`config.mk`:
```
export PLATFORM = ihp-sg13g2
export DESIGN_NAME = ascii_frame_uart_tx
export DESIGN_NICKNAME = d
export VERILOG_FILES = /design/src/rtl/ascii_pkg.sv /design/src/rtl/uart_tx_byte.sv /design/src/rtl/ascii_frame_uart_tx.sv
export SDC_FILE = /design/constraint.sdc
export NUM_CORES = 1
export LEC_CHECK = 0
export BUFFER_PORTS_ARGS = -buffer_cell sg13g2_buf_2
export CAP_MARGIN = 20
export CORE_MARGIN = 35
export CORE_UTILIZATION = 40
export CTS_CLUSTER_DIAMETER = 120
export DETAILED_ROUTE_END_ITERATION = 16
export SYNTH_ARGS = -nofsm -noshare
export SYNTH_HDL_FRONTEND = slang
export SYNTH_SLANG_ARGS = --single-unit
```
`constraint.sdc`:
```
create_clock -name clk -period 2.3 [get_ports clk]
set_clock_uncertainty 0.05 [all_clocks]
set_input_delay 0.23 -clock clk [delete_from_list [all_inputs] [get_ports clk]]
set_output_delay 0.23 -clock clk [all_outputs]
set_load 0.01 [all_outputs]
```
`src/rtl/ascii_pkg.sv`:
```
// Shared ASCII-art quantisation: cell geometry, luma, level-to-glyph map and FSM states.
// Used by both the on-screen ASCII filter and the UART text exporter.
package ascii_pkg;

  localparam int CHAR_SIZE = 8;
  localparam int CHARS_X   = 20;
  localparam int CHARS_Y   = 15;
  localparam logic [7:0] CR = 8'h0D;
  localparam logic [7:0] LF = 8'h0A;

  typedef enum logic [2:0] {
    S_IDLE,
    S_FETCH,
    S_SEND,
    S_WAIT,
    S_FIN
  } tx_state_t;

  // (8R + 16G + 8B) / 4 on the channel MSB-aligned to 8 bits; fits 10 bits before the shift
  function automatic logic [7:0] luma_rgb565(input logic [15:0] px);
    logic [9:0] sum;
    sum = {2'b00, px[15:11], 3'b000} + {1'b0, px[10:5], 3'b000} + {2'b00, px[4:0], 3'b000};
    return 8'(sum >> 2);
  endfunction

  function automatic logic [7:0] level_to_ascii(input logic [2:0] level);
    case (level)
      3'd0:    return 8'h20;
      3'd1:    return 8'h2E;
      3'd2:    return 8'h3A;
      3'd3:    return 8'h2B;
      3'd4:    return 8'h2A;
      3'd5:    return 8'h23;
      3'd6:    return 8'h4D;
      default: return 8'h40;
    endcase
  endfunction

endpackage

```
`src/rtl/uart_tx_byte.sv`:
```
// 8N1 byte serializer: accepts a byte when ready, start bit appears the next cycle.
// ready is low for the whole frame; byte_done pulses the cycle after the stop bit ends.
module uart_tx_byte #(
  parameter int CLKS_PER_BIT = 217
) (
  input  logic       clk,
  input  logic       reset,
  input  logic [7:0] data,
  input  logic       valid,
  output logic       ready,
  output logic       tx,
  output logic       byte_done
);

  localparam int BW = $clog2(CLKS_PER_BIT + 1);
  localparam logic [BW-1:0] BAUD_LAST = BW'(CLKS_PER_BIT - 1);

  logic          active;
  logic [8:0]    shreg;
  logic [3:0]    bit_cnt;
  logic [BW-1:0] baud_cnt;

  assign ready = !active;

  always_ff @(posedge clk or negedge reset) begin
    if (!reset) begin
      active    <= 1'b0;
      shreg     <= '0;
      bit_cnt   <= '0;
      baud_cnt  <= '0;
      tx        <= 1'b1;
      byte_done <= 1'b0;
    end else begin
      byte_done <= 1'b0;
      if (!active) begin
        if (valid) begin
          active   <= 1'b1;
          tx       <= 1'b0;
          shreg    <= {1'b1, data};
          bit_cnt  <= '0;
          baud_cnt <= '0;
        end
      end else if (baud_cnt == BAUD_LAST) begin
        baud_cnt <= '0;
        // bit 9 is the stop bit; shreg refills with ones so tx idles high
        if (bit_cnt == 4'd9) begin
          active    <= 1'b0;
          byte_done <= 1'b1;
        end else begin
          tx      <= shreg[0];
          shreg   <= {1'b1, shreg[8:1]};
          bit_cnt <= bit_cnt + 4'd1;
        end
      end else begin
        baud_cnt <= baud_cnt + BW'(1);
      end
    end
  end

endmodule

```
`src/rtl/ascii_frame_uart_tx.sv`:
```
// Snoops the pixel stream into a 20x15 brightness map and sends it as 15 CR/LF text lines at 8N1.
// Map writes are blocked while busy; start is ignored unless idle or on the done cycle.
module ascii_frame_uart_tx
  import ascii_pkg::*;
#(
  parameter int CHAR_SIZE    = 8,
  parameter int IMG_WIDTH    = 160,
  parameter int IMG_HEIGHT   = 120,
  parameter int CLKS_PER_BIT = 217
) (
  input  logic        clk,
  input  logic        reset,
  input  logic        capture_en,
  input  logic        pixel_valid,
  input  logic [9:0]  x_local,
  input  logic [9:0]  y_local,
  input  logic [15:0] rgb565_in,
  input  logic        start,
  output logic        tx,
  output logic        busy,
  output logic        done
);

  localparam int CSH   = $clog2(CHAR_SIZE);
  localparam int MAP_N = CHARS_X * CHARS_Y;
  localparam logic [9:0] X_LIM = 10'(IMG_WIDTH);
  localparam logic [9:0] Y_LIM = 10'(IMG_HEIGHT);

  tx_state_t  state;
  logic [3:0] row;
  logic [4:0] col;
  logic [2:0] cell_map [MAP_N];
  logic [2:0] rd_level;
  logic [2:0] wr_level;
  logic [8:0] wr_addr;
  logic [8:0] rd_addr;
  logic       wr_en;
  logic [7:0] tx_data;
  logic       ser_ready;
  logic       byte_done;

  assign wr_level = 3'(luma_rgb565(rgb565_in) >> 5);
  assign wr_en    = capture_en && pixel_valid && !busy &&
                    (x_local[CSH-1:0] == '0) && (y_local[CSH-1:0] == '0) &&
                    (x_local < X_LIM) && (y_local < Y_LIM);
  assign wr_addr  = 9'(y_local >> CSH) * 9'(CHARS_X) + 9'(x_local >> CSH);
  assign rd_addr  = 9'(row) * 9'(CHARS_X) + 9'(col);

  // Map is deliberately not reset so a frozen picture survives a reset.
  always_ff @(posedge clk) begin
    if (wr_en)
      cell_map[wr_addr] <= wr_level;
    if (state == S_FETCH && col < 5'(CHARS_X))
      rd_level <= cell_map[rd_addr];
  end

  always_comb begin
    tx_data = level_to_ascii(rd_level);
    if (col == 5'(CHARS_X))
      tx_data = CR;
    else if (col == 5'(CHARS_X + 1))
      tx_data = LF;
  end

  always_ff @(posedge clk or negedge reset) begin
    if (!reset) begin
      state <= S_IDLE;
      row   <= '0;
      col   <= '0;
      busy  <= 1'b0;
      done  <= 1'b0;
    end else begin
      done <= 1'b0;
      case (state)
        S_IDLE: begin
          if (start) begin
            state <= S_FETCH;
            busy  <= 1'b1;
            row   <= '0;
            col   <= '0;
          end
        end
        S_FETCH: state <= S_SEND;
        S_SEND: begin
          if (ser_ready)
            state <= S_WAIT;
        end
        S_WAIT: begin
          if (byte_done) begin
            if (col == 5'(CHARS_X + 1)) begin
              col <= '0;
              if (row == 4'(CHARS_Y - 1)) begin
                row   <= '0;
                state <= S_FIN;
                done  <= 1'b1;
                busy  <= 1'b0;
              end else begin
                row   <= row + 4'd1;
                state <= S_FETCH;
              end
            end else begin
              col   <= col + 5'd1;
              state <= S_FETCH;
            end
          end
        end
        S_FIN: begin
          // a start coinciding with done chains straight into the next frame
          if (start) begin
            state <= S_FETCH;
            busy  <= 1'b1;
            row   <= '0;
            col   <= '0;
          end else begin
            state <= S_IDLE;
          end
        end
        default: state <= S_IDLE;
      endcase
    end
  end

  uart_tx_byte #(.CLKS_PER_BIT(CLKS_PER_BIT)) u_ser (
    .clk       (clk),
    .reset     (reset),
    .data      (tx_data),
    .valid     (state == S_SEND),
    .ready     (ser_ready),
    .tx        (tx),
    .byte_done (byte_done)
  );

endmodule

```
==> results of run 1 <==
flip-flops by register name, summed over array words and instances, names as in the netlist, 3 cells and up:
name and cells:
rd_level 3, u_ser.shreg 9, u_ser.bit_cnt 4, u_ser.baud_cnt 8
state 3, cell_map 900, row 4, col 5
per-layer routing:
layer	GRT usage, %	share of wire [%]	up-vias
Metal2	16.9	49	14126
Metal1	-	-	15926
Metal3	13.9	49	425
Metal5	0.0194	0.094	-
Metal4	0.0557	1.9	7
timing repair:
item,in CTS,in global routing
hold buffers,1,0
gates resized for setup,1,14
endpoints found under the hold margin,5,0
setup buffers,0,4
pin swaps,0,8
endpoints found under the setup margin,12,50
critical path, stage by stage, from the launching register on:
cell,delay [ns]
dfrbpq_1,0.25
buf_8,0.14
buf_4,0.14
buf_2,0.17
mux4_1,0.28
mux2_1,0.18
nor3_1,0.13
nor4_1,0.08
or4_1,0.24
a221oi_1,0.24
a22oi_1,0.14
cells by family (layout without fill, tap and decap cells):
kind of cell | count (synthesis) | in the layout | synth area share [%]
muxes | 1200 | 1200 | 30.7
AOI/OAI and AO/OA | 312 | 312 | 4.36
and+or+nand+nor | 563 | 563 | 6.91
other | 1 | 903 | 0.00818
buffers and inverters | 462 | 976 | 5.48
xor gates and xnor gates | 36 | 36 | 0.589
DFF | 941 | 941 | 52.0
placed cells by master (no fill, tap or decap), types with 2 or more instances in the layout:
cell type    n
nand3b_1     8
nand2_1     60
xnor2_1     18
buf_1      362
a22oi_1     14
a21o_2       2
dfrbpq_2     3
or3_1        4
nor4_1      11
or4_1        2
buf_2      226
a221oi_1    12
a21o_1      16
nor4_2      16
nand4_1     81
mux2_1     926
o21ai_1     55
inv_1       28
nor3_2     113
tiehi      903
dfrbpq_1   938
nor2_2       3
nor3_1      25
buf_4       91
mux4_1     274
buf_16     182
xor2_1      18
and2_1      25
nor2_1      68
a21oi_1     52
and3_1       3
nand3_1     88
buf_8       86
nor2b_1      7
or2_1       14
nand2b_1    33
a21oi_2    161
cells in the mapped netlist (11+ instances only):
cell / number / area share (%)
dfrbpq_1: 941 / 52
mux2_1: 926 / 19
mux4_1: 274 / 12
buf_2: 178 / 1.8
a21oi_2: 161 / 2.6
buf_1: 153 / 1.3
nor3_2: 113 / 2.1
nand3_1: 88 / 0.90
nand4_1: 81 / 0.99
nor2_1: 71 / 0.58
nand2_1: 60 / 0.49
o21ai_1: 55 / 0.56
buf_4: 54 / 0.88
a21oi_1: 52 / 0.53
buf_8: 47 / 1.2
nand2b_1: 33 / 0.34
inv_1: 28 / 0.17
and2_1: 25 / 0.26
nor3_1: 25 / 0.26
xnor2_1: 18 / 0.29
xor2_1: 18 / 0.29
a21o_1: 17 / 0.24
nor4_2: 16 / 0.39
or2_1: 15 / 0.15
a22oi_1: 14 / 0.17
a221oi_1: 12 / 0.20
nor4_1: 11 / 0.13
power by group:
| part | total (mW) | internal (mW) | switching, mW |
|---|---|---|---|
| Clock | 16.6 | 11.2 | 5.33 |
| Combinational | 3.30 | 0.985 | 2.31 |
| Sequential | 22.1 | 22.1 | 0.000284 |
metrics by stage:
step | hold slack (ns) | setup TNS (ns) | util (%)
floorplan | 0.194 | 0 | -
global placement | 0.203 | -19.27 | 45.1
detailed placement | 0.212 | -26.49 | 45.1
CTS | 0.0141 | 0 | 48.8
global route | 0.0436 | 0 | 48.8
finish | 0.0843 | 0 | 48.8
layout make-up:
cell class / instances / share of cell area [%]
inverters: 28 / 0.143
tie cells: 903 / 6.13
multi-input cells: 2111 / 35.3
clock buffers: 178 / 7.53
flip-flops and latches: 941 / 43.1
repair buffers: 770 / 7.72
worst min-delay path by stage:
stage | slack, ns | to | start | cells after the start
2_1_floorplan | 0.19 | u_ser.tx | u_ser.shreg[0] | 1
3_3_place_gp | 0.20 | state[1] | state[2] | 1
3_5_place_dp | 0.21 | u_ser.tx | u_ser.shreg[0] | 1
4_1_cts | 0.01 | state[0] | start | 5
5_1_grt | 0.04 | state[0] | start | 5
6_report | 0.08 | state[0] | start | 5
==> reports/summary.txt, run 1 <==
status = complete, but fails checks
violated checks = max-fanout violations
Reg2Reg Capture Point = rd_level[2]
# placed instances = 4,748
cts bufs inserted = 167
Primary FF master, synth = dfrbpq_1
max-fanout violation count = 1
cell area after synthesis = 88,700 um2
R2R setup slack = 0.11 ns
Clock Path Buffers = 4
initial antenna violation count = 0
Die X = 541 um
final global-route overflow total = 0
vias in the first global route = 33,339
wire length of the first global-routing pass = 260 mm
Post-DP HPWL = 136 mm
Critical Path AT = 2.41 ns
CTS sink cnt = 941
DRC viols = 0
share of cells above drive strength 1 = 17.9%
critical path endpoint category = flip-flop
First-pass DRT Iterations = 5
# rows = 123
Mean Syn Cell Area = 25.2 um2
crit path from = col[1]
Fmax = 0.456 GHz
Routed Antenna Nets = 0
DR WL Metal3 = 87.1 mm
RSZ-0062 raised after global routing = false
Initial Util = 40.5%
final wirelength = 177 mm
fin. max-slew vios = 0
core box area = 219,000 um2
final cell count without fillers = 4,931
vias per inst = 6.18
Clk Tree Root Cell = buf_16
DR WL Metal4 = 3.36 mm
GR Util All Layers = 7.67%
Starting DRT DRC Count = 1,442
ANT cells = 0
Data required, critical path = 2.52 ns
#FFs+latches synth = 941
# IOs = 44
filler cell count in the final layout = 11,686
register area share after synthesis = 52.0%
Least-Margin Pin Slew = 0.419 ns
Maximum Capacitance Violations = 0
die area = 293,000 um2
Final Setup Violations = 0
total power = 42.0 mW
CP Capture Point = rd_level[2]
post-DR wirelength/cell = 36.0 um
pwr dens = 393 nW/um2
startpoint types = flip-flop
CTS tree = done
design area = 107,000 um2
H-tree depth = 5
Hold Path Class = input port to flip-flop
Synthesis Warnings = 1
Area Overhead vs Synth = 20.5%
Slew headroom = 83.3%
multi-input logic area = 37,800 um2
fin crit period = 2.19 ns
R2R depth = 10
GPL Wtd Cong = 0.478
Final Net Count = 4,963
Max FO, Critical Path = 7
worst reg2reg startpoint = col[1]
Fin. Hold Viols = 0
Metal2 WL = 86.8 mm
Clock Latency Late Sink = 0.42 ns
# port buffers = 43
Worst-path clk slew = 0.02 ns
Leakage = 7760 nW
Max VDD drop = 9.20 mV
final worst setup slack = 0.105 ns
placed cell areas = 98,700 um2
CP Class = flip-flop to flip-flop
synth unique cells = 36
Tapcells = 0
Placement Setup Slack = -0.306 ns
Mapped Cells = 3,515
via count = 30,484
period utilisation layout = 95.4%
die height = 541 um
largest net degree at the start of global routing = 17
Register Area = 46,100 um2
Power figures use the tool's default switching activity.
==> run 2: changes to the inputs <==
--- a/config.mk
+++ b/config.mk
@@ -11,6 +11,8 @@
 export CORE_UTILIZATION = 40
 export CTS_CLUSTER_DIAMETER = 120
 export DETAILED_ROUTE_END_ITERATION = 16
+export SETUP_SLACK_MARGIN = 0.1
 export SYNTH_ARGS = -nofsm -noshare
 export SYNTH_HDL_FRONTEND = slang
+export SYNTH_HIERARCHICAL = 1
 export SYNTH_SLANG_ARGS = --single-unit
==> run 2 against run 1 <==
  * The run still ends with max-fanout violations unresolved
  * Power decreased by 1.4%
  * Cell count decreased by 0.73%
  * Sequential power is essentially flat
  * Worst hold slack gained 0.13 ns
  * Area after synthesis fell by 0.99%
  * Largest power group unchanged
  * Non-clock buffer count increased by 49
  * Core utilization up 0.19 points
  * Global-route usage shrank 0.49 points
  * Fmax up 3.8%
  * Critical path depth increased by 1
==> reports/summary.txt, run 2 <==
status = complete, but fails checks
violated checks = max-fanout violations
Routed Antenna Nets = 0
Metal2 WL = 82.6 mm
critical path endpoint category = flip-flop
synth unique cells = 45
Least-Margin Pin Slew = 0.349 ns
Worst-path clk slew = 0.02 ns
Starting DRT DRC Count = 1,111
Area Overhead vs Synth = 21.5%
Final Net Count = 4,927
Mapped Cells = 3,490
RSZ-0062 raised after global routing = true
max-fanout violation count = 1
Seq pwr share = 53.5%
largest net degree at the start of global routing = 17
Clock Path Buffers = 4
register area share after synthesis = 52.5%
Die X = 539 um
Mean Syn Cell Area = 25.2 um2
CP Cell Sequence = buf_1, nor2_1, a221oi_1, or2_1, xnor2_1, buf_8, buf_1, mux4_1, mux2_2, a22oi_1, a221oi_1
cts bufs inserted = 167
vias in the first global route = 32,124
Largest register FFs = 900
Metal2 Use GR = 16.3%
cell family with most CP delay = buffers and inverters
most frequent cells in the layout = dfrbpq_1 (937), mux2_1 (924), tiehi (903)
Synthesis Warnings = 4
wire length of the first global-routing pass = 243 mm
Data required, critical path = 2.52 ns
GRT Max-Usage Layer = Metal2
crit-path max cell delay = 0.26 ns
# IOs = 44
Initial Util = 40.3%
filler cell count in the final layout = 11,552
Slew headroom = 86.1%
ANT cells = 0
CP max stage cell = dfrbpq_1
Tapcells = 0
P_sw = 7.17 mW
DR WL Metal4 = 1.64 mm
most flop-heavy register = cell_map
initial antenna violation count = 0
# rows = 123
post-synth top area cell = dfrbpq_1
Final Setup Violations = 0
Synth area leaders = dfrbpq_1 (52%), mux2_1 (19%), mux4_1 (12%), buf_2 (1.7%), nand3_1 (1.6%)
#FFs+latches synth = 941
period utilisation layout = 91.9%
Maximum Capacitance Violations = 0
commonest cells in the synthesized netlist = dfrbpq_1 (941), mux2_1 (926), mux4_1 (281), buf_1 (189), buf_2 (168)
via count = 29,086
die area = 290,000 um2
CP Class = flip-flop to flip-flop
core box area = 218,000 um2
First-pass DRT Iterations = 4
area fraction of the dominant cell type after synthesis = 52.5%
design area = 107,000 um2
WP buf/inv = 3
placed cell areas = 97,600 um2
share of cells above drive strength 1 = 18.3%
Clock Latency Late Sink = 0.42 ns
Hold Path Class = flip-flop to flip-flop
DR WL Metal3 = 79.1 mm
cell-internal power = 34.2 mW
R2R setup slack = 0.19 ns
cell area after synthesis = 87,800 um2
H-tree depth = 5
most common cell in the netlist = dfrbpq_1
largest registers = cell_map (900), u_ser/shreg (9), u_ser/baud_cnt (8)
final wirelength = 163 mm
Comb power frac = 6.6%
Clk Tree Root Cell = buf_16
Fmax = 0.473 GHz
Post-DP HPWL = 124 mm
Fin. Hold Viols = 0
vias per inst = 5.94
post-DR wirelength/cell = 33.4 um
most common cell after layout, fill and taps aside = dfrbpq_1
# port buffers = 43
clock share of power = 39.9%
GR Util All Layers = 7.17%
CTS sink cnt = 941
fin crit period = 2.11 ns
GPL Wtd Cong = 0.479
Critical Path AT = 2.34 ns
final global-route overflow total = 0
grt Metal4 use = 0%
total power = 41.4 mW
Leakage = 7740 nW
die height = 539 um
pwr dens = 388 nW/um2
fin. max-slew vios = 0
switching share of power = 17.3%
Max FO, Critical Path = 7
DRC viols = 0
CTS tree = done
Max VDD drop = 9.79 mV
Primary FF master, synth = dfrbpq_1
Metal3 GRT Util = 12.7%
startpoint types = flip-flop
[run 2: cell types whose count changed after synthesis, sizes merged, moves of 14 or more]
cell,change
buf,+60
nor2b,+19
nor2,+92
a21oi,-166
nand4,-56
nand3,+71
nand2b,-14
and2,+20
nor3,-95
nand2,+19
[run 2: timing repair]
item | 4_1_cts | 5_1_grt
setup endpoints to repair | 855 | 752
hold endpoints to repair | 7 | 0
setup buffers | 6 | 36
hold buffers | 2 | 0
gates resized for setup | 20 | 96
pin swaps | 10 | 62
[run 2: final cells by class]
class / instances / area, um2 / area share [%]
clock buffers: 178 / 8050 / 7.54
inverters: 31 / 176 / 0.165
multi-input cells: 2022 / 36000 / 33.7
flip-flops and latches: 941 / 46100 / 43.2
tie cells: 904 / 6560 / 6.15
repair buffers: 819 / 9840 / 9.22
[run 2: cells by family after synthesis]
family,synth area share [%]
mux,31.3
flops,52.5
simple gates,7.33
buf+inv,6.68
compound gates,1.52
xor+xnor,0.661
other cells,0.0165
[run 2: power by group through the flow]
stage | Combinational [mW] | Clock, mW | Sequential (mW)
6_report | 2.72 | 16.5 | 22.1
5_1_grt | 3.02 | 17.3 | 22.1
4_1_cts | 2.72 | 16.7 | 22.1
3_5_place_dp | 2.71 | 0 | 22.3
3_3_place_gp | 2.67 | 0 | 22.3
2_1_floorplan | 1.77 | 0 | 22.3
[run 2: path summary, 6_finish.rpt]
kind | startpoint | end | cells after the start
min in group asynchronous | reset | u_ser/baud_cnt[7] | 2
worst min register to register | state[2] | state[1] | 1
max in group asynchronous | reset | u_ser/shreg[6] | 4
worst min-delay path | state[2] | state[1] | 1
worst max-delay path | row[1] | rd_level[0] | 11
worst max register to register | row[1] | rd_level[0] | 11
[run 2: layer usage]
layer | vias to the layer above | share of wire (%)
Metal1 | 15519 | -
Metal2 | 13314 | 51
Metal3 | 251 | 48
Metal4 | 2 | 1.0
Metal5 | - | 0.0018
[run 2: metrics by stage]
step | worst slack [ns] | util (%) | std cells | setup TNS [ns] | hold slack [ns]
4_1_cts | 0.105 | 48.6 | 4859 | 0 | 0.212
3_3_place_gp | -0.303 | 44.8 | 4672 | -124.39 | 0.207
6_report | 0.186 | 49.0 | 4895 | 0 | 0.219
3_5_place_dp | -0.287 | 44.8 | 4673 | -121.88 | 0.214
2_1_floorplan | 0.334 | - | 4392 | 0 | 0.200
5_1_grt | 0.0177 | 49.0 | 4895 | 0 | 0.235
